$ cat src/rtl/execute_muldiv_unit_pkg.sv
// Shared definitions for the Execute-stage RV32M multiply/divide unit.
package execute_muldiv_unit_pkg;

    // M-extension function codes (instruction funct3 field)
    localparam logic [2:0] FN_MUL    = 3'd0;
    localparam logic [2:0] FN_MULH   = 3'd1;
    localparam logic [2:0] FN_MULHSU = 3'd2;
    localparam logic [2:0] FN_MULHU  = 3'd3;
    localparam logic [2:0] FN_DIV    = 3'd4;
    localparam logic [2:0] FN_DIVU   = 3'd5;
    localparam logic [2:0] FN_REM    = 3'd6;
    localparam logic [2:0] FN_REMU   = 3'd7;

    // Control FSM states
    typedef enum logic [1:0] {
        ST_IDLE = 2'd0,
        ST_CALC = 2'd1,
        ST_DONE = 2'd2
    } state_e;

    // All divide/remainder codes have funct3[2] set
    function automatic logic is_div(input logic [2:0] fn);
        return fn[2];
    endfunction

endpackage

$ cat src/rtl/execute_muldiv_unit_iter_core.sv
// Iterative radix-2 datapath: shift-add multiply or restoring divide on
// unsigned magnitudes. Working pair {hi, lo} is the 2*XLEN product for a
// multiply, and {remainder, quotient} for a divide.
module muldiv_iter_core
    import execute_muldiv_unit_pkg::*;
#(
    parameter int XLEN = 32
) (
    input  logic            clk,
    input  logic            reset,
    input  logic            load,
    input  logic            step,
    input  logic            div_mode,
    input  logic [XLEN-1:0] a_mag,
    input  logic [XLEN-1:0] b_mag,
    output logic [XLEN-1:0] hi_step,
    output logic [XLEN-1:0] lo_step
);

    logic [XLEN-1:0] hi_q, hi_d;
    logic [XLEN-1:0] lo_q, lo_d;
    logic [XLEN-1:0] m_q, m_d;
    logic            div_q, div_d;

    logic [XLEN:0] add_sum;
    logic [XLEN:0] rem_shift;
    logic [XLEN:0] rem_diff;

    // One iteration: conditional add + right shift, or trial subtract + left shift
    always_comb begin
        add_sum   = {1'b0, hi_q} + ({1'b0, m_q} & {(XLEN+1){lo_q[0]}});
        rem_shift = {hi_q, lo_q[XLEN-1]};
        rem_diff  = rem_shift - {1'b0, m_q};
        if (div_q) begin
            if (rem_diff[XLEN]) begin
                // trial subtract went negative: restore, quotient bit 0
                hi_step = rem_shift[XLEN-1:0];
                lo_step = {lo_q[XLEN-2:0], 1'b0};
            end else begin
                hi_step = rem_diff[XLEN-1:0];
                lo_step = {lo_q[XLEN-2:0], 1'b1};
            end
        end else begin
            hi_step = add_sum[XLEN:1];
            lo_step = {add_sum[0], lo_q[XLEN-1:1]};
        end
    end

    // Next-state select: load fresh operands, advance one step, or hold
    always_comb begin
        // NOTE: every always_comb output gets a default first so no path leaves it unassigned and infers a latch.
        hi_d  = hi_q;
        lo_d  = lo_q;
        m_d   = m_q;
        div_d = div_q;
        if (load) begin
            hi_d  = '0;
            lo_d  = div_mode ? a_mag : b_mag;
            m_d   = div_mode ? b_mag : a_mag;
            div_d = div_mode;
        end else if (step) begin
            hi_d = hi_step;
            lo_d = lo_step;
        end
    end

    // Datapath registers, updated on the falling edge like the pipeline registers
    always_ff @(negedge clk or negedge reset) begin
        if (!reset) begin
            hi_q  <= '0;
            lo_q  <= '0;
            m_q   <= '0;
            div_q <= 1'b0;
        end else begin
            hi_q  <= hi_d;
            lo_q  <= lo_d;
            m_q   <= m_d;
            div_q <= div_d;
        end
    end

endmodule

$ cat src/rtl/execute_muldiv_unit.sv
// Execute-stage RV32M multiply/divide unit. Holds the pipeline via stall_req
// while iterating, then presents the result with a one-cycle done pulse.
module execute_muldiv_unit
    import execute_muldiv_unit_pkg::*;
#(
    parameter int  XLEN  = 32,
    localparam int CNT_W = $clog2(XLEN)
) (
    input  logic            clk,
    input  logic            reset,
    input  logic            start,
    input  logic            kill,
    input  logic [2:0]      funct3,
    input  logic [XLEN-1:0] op_a,
    input  logic [XLEN-1:0] op_b,
    output logic            stall_req,
    output logic            done,
    output logic [XLEN-1:0] result
);

    localparam logic [CNT_W-1:0] CNT_LAST = CNT_W'(XLEN - 1);
    localparam logic [XLEN-1:0]  INT_MIN  = {1'b1, {(XLEN-1){1'b0}}};

    state_e           state_q, state_d;
    logic [CNT_W-1:0] cnt_q, cnt_d;
    logic [2:0]       fn_q, fn_d;
    logic             neg_q, neg_d;
    logic             done_q, done_d;
    logic [XLEN-1:0]  result_q, result_d;

    logic            a_signed, b_signed, a_neg, b_neg;
    logic [XLEN-1:0] a_mag, b_mag;
    logic            div_by_zero, div_ovf, special;
    logic [XLEN-1:0] special_res;
    logic            core_load, core_step;
    logic [XLEN-1:0] core_hi, core_lo;
    logic [2*XLEN-1:0] prod, prod_fix;
    logic [XLEN-1:0] quo_fix, rem_fix, calc_res;

    // Operand signedness, magnitudes and divide special cases for the incoming op
    always_comb begin
        a_signed    = (funct3 != FN_MULHU) && (funct3 != FN_DIVU) && (funct3 != FN_REMU);
        b_signed    = (funct3 == FN_MUL) || (funct3 == FN_MULH) ||
                      (funct3 == FN_DIV) || (funct3 == FN_REM);
        a_neg       = a_signed & op_a[XLEN-1];
        b_neg       = b_signed & op_b[XLEN-1];
        a_mag       = a_neg ? (~op_a + XLEN'(1)) : op_a;
        b_mag       = b_neg ? (~op_b + XLEN'(1)) : op_b;
        div_by_zero = is_div(funct3) && (op_b == '0);
        div_ovf     = ((funct3 == FN_DIV) || (funct3 == FN_REM)) &&
                      (op_a == INT_MIN) && (op_b == '1);
        special     = div_by_zero || div_ovf;
        // funct3[1] selects remainder among the divide codes
        if (div_by_zero) begin
            special_res = funct3[1] ? op_a : '1;
        end else begin
            special_res = funct3[1] ? '0 : op_a;
        end
    end

    // Sign fix-up and word select applied to the value the final step produces
    always_comb begin
        prod     = {core_hi, core_lo};
        prod_fix = neg_q ? (~prod + (2*XLEN)'(1)) : prod;
        quo_fix  = neg_q ? (~core_lo + XLEN'(1)) : core_lo;
        rem_fix  = neg_q ? (~core_hi + XLEN'(1)) : core_hi;
        if (is_div(fn_q)) begin
            calc_res = fn_q[1] ? rem_fix : quo_fix;
        end else begin
            calc_res = (fn_q == FN_MUL) ? prod_fix[XLEN-1:0] : prod_fix[2*XLEN-1:XLEN];
        end
    end

    // FSM next-state, counter and registered output logic
    always_comb begin
        state_d   = state_q;
        cnt_d     = cnt_q;
        fn_d      = fn_q;
        neg_d     = neg_q;
        done_d    = 1'b0;
        result_d  = result_q;
        core_load = 1'b0;
        core_step = 1'b0;
        case (state_q)
            ST_IDLE: begin
                if (start && !kill) begin
                    fn_d  = funct3;
                    // remainder follows the dividend; everything else the operand-sign xor
                    neg_d = (is_div(funct3) && funct3[1]) ? a_neg : (a_neg ^ b_neg);
                    cnt_d = '0;
                    if (special) begin
                        state_d  = ST_DONE;
                        done_d   = 1'b1;
                        result_d = special_res;
                    end else begin
                        state_d   = ST_CALC;
                        core_load = 1'b1;
                    end
                end
            end
            ST_CALC: begin
                core_step = 1'b1;
                cnt_d     = cnt_q + CNT_W'(1);
                if (cnt_q == CNT_LAST) begin
                    state_d  = ST_DONE;
                    done_d   = 1'b1;
                    result_d = calc_res;
                end
            end
            ST_DONE: state_d = ST_IDLE;
            default: state_d = ST_IDLE;
        endcase
        // a flush abandons whatever is in flight and publishes nothing
        if (kill) begin
            state_d  = ST_IDLE;
            cnt_d    = '0;
            done_d   = 1'b0;
            result_d = result_q;
        end
    end

    // Control state register, falling-edge clocked with the pipeline
    always_ff @(negedge clk or negedge reset) begin
        // NOTE: sequential state uses non-blocking (<=) so every flop samples pre-edge values.
        if (!reset) begin
            state_q  <= ST_IDLE;
            cnt_q    <= '0;
            fn_q     <= '0;
            neg_q    <= 1'b0;
            done_q   <= 1'b0;
            result_q <= '0;
        end else begin
            state_q  <= state_d;
            cnt_q    <= cnt_d;
            fn_q     <= fn_d;
            neg_q    <= neg_d;
            done_q   <= done_d;
            result_q <= result_d;
        end
    end

    muldiv_iter_core #(
        .XLEN (XLEN)
    ) u_core (
        .clk      (clk),
        .reset    (reset),
        .load     (core_load),
        .step     (core_step),
        .div_mode (is_div(funct3)),
        .a_mag    (a_mag),
        .b_mag    (b_mag),
        .hi_step  (core_hi),
        .lo_step  (core_lo)
    );

    assign stall_req = ((state_q == ST_IDLE) && start && !kill) || (state_q == ST_CALC);
    assign done      = done_q;
    assign result    = result_q;

endmodule

$ cat config.mk
export PLATFORM = asap7
export DESIGN_NAME = execute_muldiv_unit
export DESIGN_NICKNAME = d
export VERILOG_FILES = /design/src/rtl/execute_muldiv_unit_pkg.sv /design/src/rtl/execute_muldiv_unit_iter_core.sv /design/src/rtl/execute_muldiv_unit.sv
export SDC_FILE = /design/constraint.sdc
export NUM_CORES = 1
export LEC_CHECK = 0
export BUFFER_PORTS_ARGS = -buffer_cell BUFx2_ASAP7_75t_R
export CAP_MARGIN = 20
export CORE_ASPECT_RATIO = 0.75
export CORE_MARGIN = 0.5
export CORE_UTILIZATION = 40
export CORNER = TC
export CTS_BUF_LIST = BUFx16f_ASAP7_75t_R
export CTS_CLUSTER_SIZE = 12
export DETAILED_ROUTE_END_ITERATION = 16
export PLACE_DENSITY = 0.59
export SLEW_MARGIN = 15
export SYNTH_ARGS = -nofsm -noshare
export SYNTH_HDL_FRONTEND = slang
export SYNTH_SLANG_ARGS = --single-unit
$ cat constraint.sdc
# times in ps, capacitances in fF
create_clock -name clk -period 800 [get_ports clk]
set_clock_uncertainty 5 [all_clocks]
set_input_delay 40 -clock clk [delete_from_list [all_inputs] [get_ports clk]]
set_output_delay 40 -clock clk [all_outputs]
set_load 0.5 [all_outputs]
==> results of run 1 <==
==> through the flow <==
step                cell area [um^2]  setup slack, ps  instances  power, mW  TNS [ps]
finish                           350             -163       3259       3.24    -19919
global route                     350             -167       3259       3.34    -20327
CTS                              347             -153       3239       3.19    -18328
detailed placement               329             -252       3048       2.85    -30732
global placement                 329             -246       3048       2.83    -29879
floorplan                        313             -224       2724       2.46    -26127
==> metal layers <==
| layer | GRT usage | share of wire |
|---|---|---|
| M7 | 0 | 0 |
| M6 | 0.00225 | 0.0019 |
| M5 | 0.0183 | 0.017 |
| M4 | 0.0876 | 0.18 |
| M3 | 0.246 | 0.42 |
| M2 | 0.353 | 0.38 |
==> timing repair <==
item / 4_1_cts / 5_1_grt
hold buffers: 0 / 0
setup buffers: 16 / 15
resized for setup: 32 / 42
gates cloned: 3 / 6
pin swaps: 24 / 24
endpoints found under the setup margin: 132 / 132
==> sequential cells by signal, indices dropped and copies added (netlist names) <==
name and flops:
u_core.hi_q 32, u_core.m_q 32, result 32, cnt_q 5, u_core.lo_q 32, fn_q 3
u_core.div_q 1, done 1, state_q 2, neg_q 1
==> power breakdown <==
part	leakage, nW	total, mW	switching, mW	internal, mW
Sequential	23.9	0.404	0.0978	0.307
Clock	14.8	0.377	0.175	0.202
Combinational	245	2.46	1.28	1.17
==> worst reg2reg max path, stage delays in order, from the launching register on <==
cell	delay [ps]
DFFASRHQNx1	74
INVx1	32
FAx1	35
INVx1	30
AOI221x1	30
OR3x1	41
AO221x1	54
AO21x1	39
AO21x1	26
BUFx3	36
OR3x1	44
NAND3x1	33
BUFx3	35
AND4x1	45
AND2x2	28
AND4x1	56
NOR2x1	28
AND2x2	32
OR4x1	40
AO21x1	24
AO32x1	29
==> worst paths after layout <==
path                                           start  depth (start not counted)                          end  slack, ps
setup / recovery                             op_b[0]                         17       result[28]$_DFFE_NN0P_       -163
hold / removal                 result[7]$_DFFE_NN0P_                          1        result[7]$_DFFE_NN0P_         52
setup reg to reg           u_core.m_q[1]$_DFFE_NN0P_                         20       result[22]$_DFFE_NN0P_         -8
hold reg to reg                result[7]$_DFFE_NN0P_                          1        result[7]$_DFFE_NN0P_         52
max in group asynchronous                      reset                          2       result[28]$_DFFE_NN0P_        271
min in group asynchronous                      reset                          1  u_core.lo_q[31]$_DFFE_NN0P_        377
==> cell type report <==
cell class	count	area, um^2	share of cell area
clock buffer	19	6.09	0.0174
inverter	196	8.65	0.0247
timing repair buffer	339	32.4	0.0924
multi-input combinational	2048	229	0.653
tie	141	6.17	0.0176
sequential	141	53.5	0.153
clock inverter	154	8.27	0.0236
tap	221	6.44	0.0184
==> Yosys cell counts, drive strengths merged (12+ instances only) <==
master	n	share of area
AO21	269	0.077
AND2	211	0.061
BUF	198	0.048
INV	197	0.028
XNOR2	191	0.10
NAND2	152	0.044
DFFASRHQN	141	0.18
OR3	131	0.038
OA21	122	0.041
AND3	121	0.035
NOR2	95	0.027
OA211	95	0.036
OAI21	70	0.027
XOR2	67	0.035
AND4	61	0.020
OR2	60	0.017
AO221	53	0.025
MAJ	49	0.021
AOI21	40	0.015
AO32	37	0.014
OR4	34	0.011
AO22	30	0.013
AO31	22	0.017
AND5	21	0.0080
OAI22	18	0.0086
AOI211	17	0.0098
NAND3	14	0.0074
OA31	12	0.0086
==> cell families (layout without fill, tap and decap cells) <==
group / Yosys count / in the layout / synth area share
buffers and inverters: 395 / 708 / 0.0762
adder cells (fa/ha/maj): 51 / 51 / 0.0224
XOR/XNOR: 258 / 258 / 0.136
other: 1 / 141 / 0.000144
flip-flops: 141 / 141 / 0.175
AND/OR/NAND/NOR: 919 / 920 / 0.277
AO/OA/AOI/OAI: 819 / 819 / 0.313
==> flow_summary.yaml, run 1 <==
status:
  outcome: "finished, violations left"
  failed_checks: "negative setup slack"
drt:
  route.m4.wl_mm: 1.84
  via_count: 28100
  wl_per_cell_um: 3.09
  wl_mm: 10.1
  m3_length_mm: 4.23
  drt-initial-drc-count: 803
  m2_length_mm: 3.80
  viasPerCell: 8.62
  drt_first_pass_iters: 5
  ant_nets: 0
  route.detailed.drc: 0
floorplan:
  die_y_um: 24.9
  die_area_um2: 819
  pin_count: 105
  initial_utilization: 0.403
  rows: 88
  die_w_um: 32.9
  design.core.area_um2: 756
placed_design:
  place.gp.congestion: 0.648
  hpwl_mm: 7.95
  port-buffer-count: 104
yosys:
  syn_area_um2: 305
  syn_inst: 2584
  ys.warnings.count: 1
  seq_area_frac_synth: 0.175
  ys_ff_latch: 141
  syn_avg_cell_area_um2: 0.118
  synth.distinct_cells: 41
  ys.flop_type: "DFFASRHQNx1"
  synth-async-reset-ratio: 1.00
sta:
  setup_viol: 132
  rsz0062_at_grt: "true"
  slew_violations: 0
  slew_headroom: 0.107
  hold_viol_final: 0
  fin_hold_ws_ps: 52.5
  setup_slack_ps: -163
  tightest_slew_ps: 286
global_routing:
  grt_usage: 0.143
  grt_overflow: 0
  grt_pass1_vias: 24100
  grt_pass1_wl_mm: 14.4
  grt_max_degree: 97
worst_setup_path:
  end_kind: "flip-flop"
  crit_top_cell: "OR3x1"
  required_ps: 444
  arrival_ps: 607
  cp_num_buf_inv: 2
  worst-path-max-fanout: 6
  start_kind: "primary input"
  cp_slowest_cell: "OR5x1"
  path_cells: "BUFx12f, OR5x1, OR3x1, OR3x1, OR4x1, OR3x1, OR3x1, OR3x1, OR5x1, OR2x2, OR4x1, OA21x2, AO21x2, INVx4, OA21x2, AND5x1, AO221x1"
  worst_path_largest_cell_delay_ps: 50
  crit_type: "primary input to flip-flop"
  crit_family: "simple AND/OR/NAND/NOR gates"
clock_network:
  cts_max_level: 4
  cts-buffers-inserted: 17
  cts_tree: "done"
  cts_root_buf: "BUFx16f"
  clkLatencyLatePin_ps: 78
  clockBufferDepth: 2
  cts.clk_slew.worst_paths_ps: 9
  cts.sinks: 141
finish:
  layout_commonest_cell: "INVx1"
  layout.nets: 3098
  diodes: 0
  final_cell_mix: "INVx1 (335), AO21x1 (267), AND2x2 (209), BUFx3 (194), XNOR2x2 (191)"
  nFillCells: 3965
  finish.utilization: 0.463
  drive_gt1_frac: 0.407
  areaGrowthSynthToFinish_pct: 14.9
power_and_ir_drop:
  leakage_nw: 284
  power.density_nw_per_um2: 9250
  irDropWorstVdd_mv: 3.80
worst_hold_path:
  hold_path_class: "flip-flop to flip-flop"
job:
  maxCapViolations: 0
No activity file was read; power rests on OpenSTA's default activity.
==> run 2, diff against run 1 <==
--- a/config.mk
+++ b/config.mk
@@ -5,6 +5,7 @@
 export SDC_FILE = /design/constraint.sdc
 export NUM_CORES = 1
 export LEC_CHECK = 0
+export ABC_AREA = 1
 export BUFFER_PORTS_ARGS = -buffer_cell BUFx2_ASAP7_75t_R
 export CAP_MARGIN = 20
 export CORE_ASPECT_RATIO = 0.75
@@ -14,7 +15,7 @@
 export CTS_BUF_LIST = BUFx16f_ASAP7_75t_R
 export CTS_CLUSTER_SIZE = 12
 export DETAILED_ROUTE_END_ITERATION = 16
-export PLACE_DENSITY = 0.59
+export PLACE_DENSITY = 0.57
 export SLEW_MARGIN = 15
 export SYNTH_ARGS = -nofsm -noshare
 export SYNTH_HDL_FRONTEND = slang
==> constraint.sdc (replaced) <==
# times in ps, capacitances in fF
create_clock -name clk -period 1170 [get_ports clk]
set_clock_uncertainty 5 [all_clocks]
set_input_delay 58.5 -clock clk [delete_from_list [all_inputs] [get_ports clk]]
set_output_delay 58.5 -clock clk [all_outputs]
set_load 0.5 [all_outputs]
==> flow_summary.yaml, run 2 <==
status:
  outcome: "finished clean"
worst_hold_path:
  min_to: "result[8]$_DFFE_NN0P_"
  worstHoldStart: "result[8]$_DFFE_NN0P_"
  hold_path_class: "flip-flop to flip-flop"
  whs_path_depth: 1
floorplan:
  design.core.area_um2: 845
  die_y_um: 26.3
  pin_count: 105
  die_w_um: 34.7
  initial_utilization: 0.403
  rows: 93
  die_area_um2: 911
yosys:
  ys.flop_type: "DFFASRHQNx1"
  syn_inst: 3127
  synth.distinct_cells: 46
  ys_ff_latch: 141
  syn_area_um2: 341
  post-synth-top-area-cell: "DFFASRHQNx1"
  syn_avg_cell_area_um2: 0.109
  synth-async-reset-ratio: 1.00
  netlist.area_leader.share: 0.157
  ys_top_cells_by_area: "DFFASRHQNx1 (16%), NAND2x1 (11%), NOR2x1 (10%)"
  ys.warnings.count: 1
  seq_area_frac_synth: 0.157
  synth_common_cells: "NAND2x1 (433), INVx1 (425), NOR2x1 (401)"
  synthMostInstantiatedCell: "NAND2x1"
worst_setup_path:
  reg2reg_slack_ps: 314
  rr_worst_depth: 22
  arrival_ps: 576
  worst-path-max-fanout: 41
  start_kind: "primary input"
  worst_path_largest_cell_delay_ps: 46
  r2r_end: "result[26]$_DFFE_NN0P_"
  required_ps: 629
  path_cells: "BUFx2, INVx1, AND2x2, AND3x1, AND3x1, NAND2x1, NOR2x1, AND3x1, AND3x2, AND4x1, NAND2x1, INVx1, AOI21x1, NAND3x1, NOR2x1, BUFx6f, BUFx6f, NOR2x1, AO21x1"
  end_kind: "flip-flop"
  r2r_start: "u_core.m_q[1]$_DFFE_NN0P_"
  crit_type: "primary input to flip-flop"
  cp_slowest_cell: "BUFx6f"
power_and_ir_drop:
  power.density_nw_per_um2: 7310
  p_total_mw: 2.69
  irDropWorstVdd_mv: 3.00
  leakage_nw: 262
finish:
  instances_no_fill: 3679
  layout_commonest_cell: "INVx1"
  layout.nets: 3509
  drive_gt1_frac: 0.192
  areaGrowthSynthToFinish_pct: 8.19
  fin_area_um2: 369
  finish.utilization: 0.436
  diodes: 0
  nFillCells: 4746
  final_cell_mix: "INVx1 (561), NAND2x1 (433), NOR2x1 (401), AOI21x1 (289), OAI21x1 (278)"
clock_network:
  cts_max_level: 4
  post_cts_resized: 0
  cts_setup_buffers: 0
  cts_root_buf: "BUFx16f"
  cts-buffers-inserted: 17
  clockBufferDepth: 2
  clkLatencyLatePin_ps: 78
  cts.sinks: 141
  cts_tree: "done"
  ctsHoldBuffers: 0
  cts.clk_slew.worst_paths_ps: 9
drt:
  route.m4.wl_mm: 1.76
  route.detailed.drc: 0
  wl_per_cell_um: 2.97
  m3_length_mm: 4.27
  drt_first_pass_iters: 5
  ant_nets: 0
  m2_length_mm: 4.74
  via_count: 28800
  viasPerCell: 7.84
  drt-initial-drc-count: 474
  wl_mm: 10.9
sta:
  tightest_slew_ps: 269
  setup_viol: 0
  timing.setup.tns_ps: 0
  fin_hold_ws_ps: 52.1
  slew_violations: 0
  slew_headroom: 0.158
  rsz0062_at_grt: "false"
  setup_slack_ps: 53.1
  hold_viol_final: 0
global_routing:
  grt_overflow: 0
  grt_pass1_wl_mm: 15.5
  grt_pass1_vias: 24100
  grt_max_degree: 108
  grt_usage: 0.143
placed_design:
  dpl_worst_slack_ps: -0.486
  place.gp.congestion: 0.622
  dpl_cell_area_um2: 354
  place_inst: 3510
  hpwl_mm: 9.03
  port-buffer-count: 104
job:
  maxCapViolations: 0
## run 2: changes by cell type after synthesis, moves of 98 or more
cell	delta
NOR2x1	+306
NAND2x1	+281
AOI21x1	+249
INVx1	+228
OAI21x1	+208
XNOR2x2	-159
OR3x1	-103
AND2x2	-101
XOR2x2	+98
## run 2: logic make-up after synthesis
family | after synthesis | synth area share
AND/OR/NAND/NOR | 1191 | 0.329
buffers and inverters | 580 | 0.0927
adder cells (fa/ha/maj) | 4 | 0.00197
XOR/XNOR | 203 | 0.0958
flip-flops | 141 | 0.157
AO/OA/AOI/OAI | 1007 | 0.324
other | 1 | 0.000128
## run 2: how the worst max path moves through the flow
stage / startpoint / to / slack (ps) / cells after the start
final: op_a[2] / u_core.m_q[9]$_DFFE_NN0P_ / 53 / 19
after global routing: op_a[2] / u_core.m_q[8]$_DFFE_NN0P_ / 44 / 19
after CTS: op_a[2] / u_core.m_q[8]$_DFFE_NN0P_ / 71 / 19
after detailed placement: op_a[2] / u_core.m_q[7]$_DFFE_NN0P_ / -0.5 / 19
after global placement: op_b[1] / u_core.m_q[4]$_DFFE_NN0P_ / 6 / 18
after floorplan: op_b[0] / u_core.lo_q[10]$_DFFE_NN0P_ / 33 / 19
## run 2: cell type report
cell class | instances | area (um^2) | share of cell area
Tap cell | 233 | 6.79 | 0.0184
Clock buffer | 24 | 7.70 | 0.0209
Sequential cell | 141 | 53.5 | 0.145
Clock inverter | 146 | 7.07 | 0.0192
Tie cell | 141 | 6.17 | 0.0167
Inverter | 439 | 19.5 | 0.0530
Timing Repair Buffer | 150 | 12.3 | 0.0333
Multi-Input combinational cell | 2405 | 256 | 0.693
## run 2: report_power, final
group          switching, mW  total, mW  leakage (nW)  internal [mW]
sequential            0.0789      0.293          23.4          0.214
combinational           1.36       2.12           222          0.760
clock                  0.116      0.279          16.5          0.163
total                   1.56       2.69           262           1.14
## run 2: layer usage
metal,vias to the layer above,part of all wire,global-route usage
M7,-,0,0
M6,0,0.00064,0
M5,2,0.014,0.0220
M4,217,0.16,0.0773
M3,2099,0.39,0.221
M2,15900,0.43,0.391
M1,10600,-,-
## run 2: critical path: cells and delay by family
kind            cells  cell delay [ps]
buf+inv             5              142
compound gates      2               36
simple gates       12              320
==> run 3, diff against run 2 <==
==> constraint.sdc (replaced) <==
# times in ps, capacitances in fF
create_clock -name clk -period 1190 [get_ports clk]
set_clock_uncertainty 5 [all_clocks]
set_input_delay 59.5 -clock clk [delete_from_list [all_inputs] [get_ports clk]]
set_output_delay 59.5 -clock clk [all_outputs]
set_load 0.5 [all_outputs]
==> flow_summary.yaml, run 3 (same netlist as run 2, synthesis figures left out) <==
status:
  outcome: "finished clean"
global_routing:
  grt_max_degree: 77
  grt_pass1_vias: 24300
  grt_pass1_wl_mm: 15.4
  grt_usage: 0.143
  grt_overflow: 0
drt:
  wl_mm: 10.9
  ant_nets: 0
  wl_per_cell_um: 2.97
  viasPerCell: 7.83
  drt_first_pass_iters: 6
  via_count: 28800
  route.detailed.drc: 0
  drt-initial-drc-count: 548
floorplan:
  die_w_um: 34.7
  rows: 93
  design.core.area_um2: 845
  pin_count: 105
  die_y_um: 26.3
  die_area_um2: 911
  initial_utilization: 0.403
placed_design:
  dpl_worst_slack_ps: 5.59
  hpwl_mm: 9.02
  place.gp.congestion: 0.628
  port-buffer-count: 104
clock_network:
  cts.sinks: 141
  clockBufferDepth: 2
  cts_tree: "done"
  cts-buffers-inserted: 17
  cts.clk_slew.worst_paths_ps: 9
  post_cts_resized: 0
  cts_max_level: 4
  cts_root_buf: "BUFx16f"
  ctsHoldBuffers: 0
  cts_setup_buffers: 0
  clkLatencyLatePin_ps: 84
worst_setup_path:
  required_ps: 641
  crit_type: "primary input to flip-flop"
  end_kind: "flip-flop"
  arrival_ps: 581
  worst-path-max-fanout: 41
  start_kind: "primary input"
finish:
  areaGrowthSynthToFinish_pct: 8.32
  final_cell_mix: "INVx1 (561), NAND2x1 (433), NOR2x1 (401), AOI21x1 (289), OAI21x1 (278)"
  multi_input_area_um2: 256
  diodes: 0
  nFillCells: 4697
  layout_commonest_cell: "INVx1"
  layout.nets: 3510
  seq_area_um2: 53.5
  drive_gt1_frac: 0.192
power_and_ir_drop:
  leakage_nw: 260
  power.density_nw_per_um2: 7120
  irDropWorstVdd_mv: 1.96
sta:
  timing.setup.tns_ps: 0
  slew_violations: 0
  slew_headroom: 0.0787
  tightest_slew_ps: 295
  hold_viol_final: 0
  setup_viol: 0
  rsz0062_at_grt: "false"
  setup_slack_ps: 59.8
job:
  maxCapViolations: 0
worst_hold_path:
  hold_path_class: "flip-flop to flip-flop"
run 3: worst max-delay path, stage by stage:
cell     delay, ps
BUFx2           20
NOR2x1          18
AND3x1          30
AND2x2          26
AND3x1          32
NAND2x1         17
NOR2x1          19
AND3x1          35
AND3x1          38
AND4x1          37
AND4x1          38
NAND2x1         19
NAND3x1         24
NOR2x1          30
BUFx10          43
BUFx3           42
NOR2x1          16
AO21x1          19
run 3: final cells by class:
| cell class | instances | area share |
|---|---|---|
| flip-flops and latches | 141 | 0.145 |
| tie cells | 141 | 0.0167 |
| clock inverters | 154 | 0.0256 |
| clock buffers | 18 | 0.0156 |
| multi-input cells | 2405 | 0.693 |
| repair buffers | 151 | 0.0332 |
| well taps | 233 | 0.0184 |
| inverters | 439 | 0.0529 |
run 3: per-stage QoR:
stage               hold slack [ps]  std cells  cell area, um^2  power, mW   util
global route                   53.2       3682              369       2.72  0.437
global placement               52.0       3511              354       2.37  0.419
CTS                            52.4       3682              369       2.60  0.437
floorplan                      49.7       3267              347       2.08      -
finish                         52.1       3682              369       2.63  0.437
detailed placement             52.0       3511              354       2.37  0.419
run 3: final timing paths:
check | start | end | slack [ps] | cells after the start
worst max-delay path | op_b[1] | u_core.m_q[8]$_DFFE_NN0P_ | 60 | 18
worst min-delay path | cnt_q[4]$_DFFE_NN0P_ | cnt_q[4]$_DFFE_NN0P_ | 52 | 1
worst max register to register | u_core.m_q[1]$_DFFE_NN0P_ | result[24]$_DFFE_NN0P_ | 348 | 23
worst min register to register | cnt_q[4]$_DFFE_NN0P_ | cnt_q[4]$_DFFE_NN0P_ | 52 | 1
max in group asynchronous | reset | result[18]$_DFFE_NN0P_ | 451 | 2
min in group asynchronous | reset | neg_q$_DFFE_NN0P_ | 574 | 1
run 3: per-layer routing:
| layer | vias up | share of wire | wire, um | track usage |
|---|---|---|---|---|
| M1 | 10600 | - | - | - |
| M2 | 15800 | 0.43 | 4670 | 0.385 |
| M3 | 2180 | 0.39 | 4270 | 0.224 |
| M4 | 205 | 0.17 | 1860 | 0.0842 |
| M5 | 6 | 0.012 | 130 | 0.0173 |
| M6 | 0 | 0.00046 | 5 | 0 |
| M7 | - | 0 | 0 | 0 |
run 3: power breakdown:
group	internal [mW]	total (mW)	switching (mW)
sequential	0.210	0.289	0.0784
combinational	0.745	2.08	1.34
clock	0.132	0.255	0.122
total	1.09	2.63	1.54
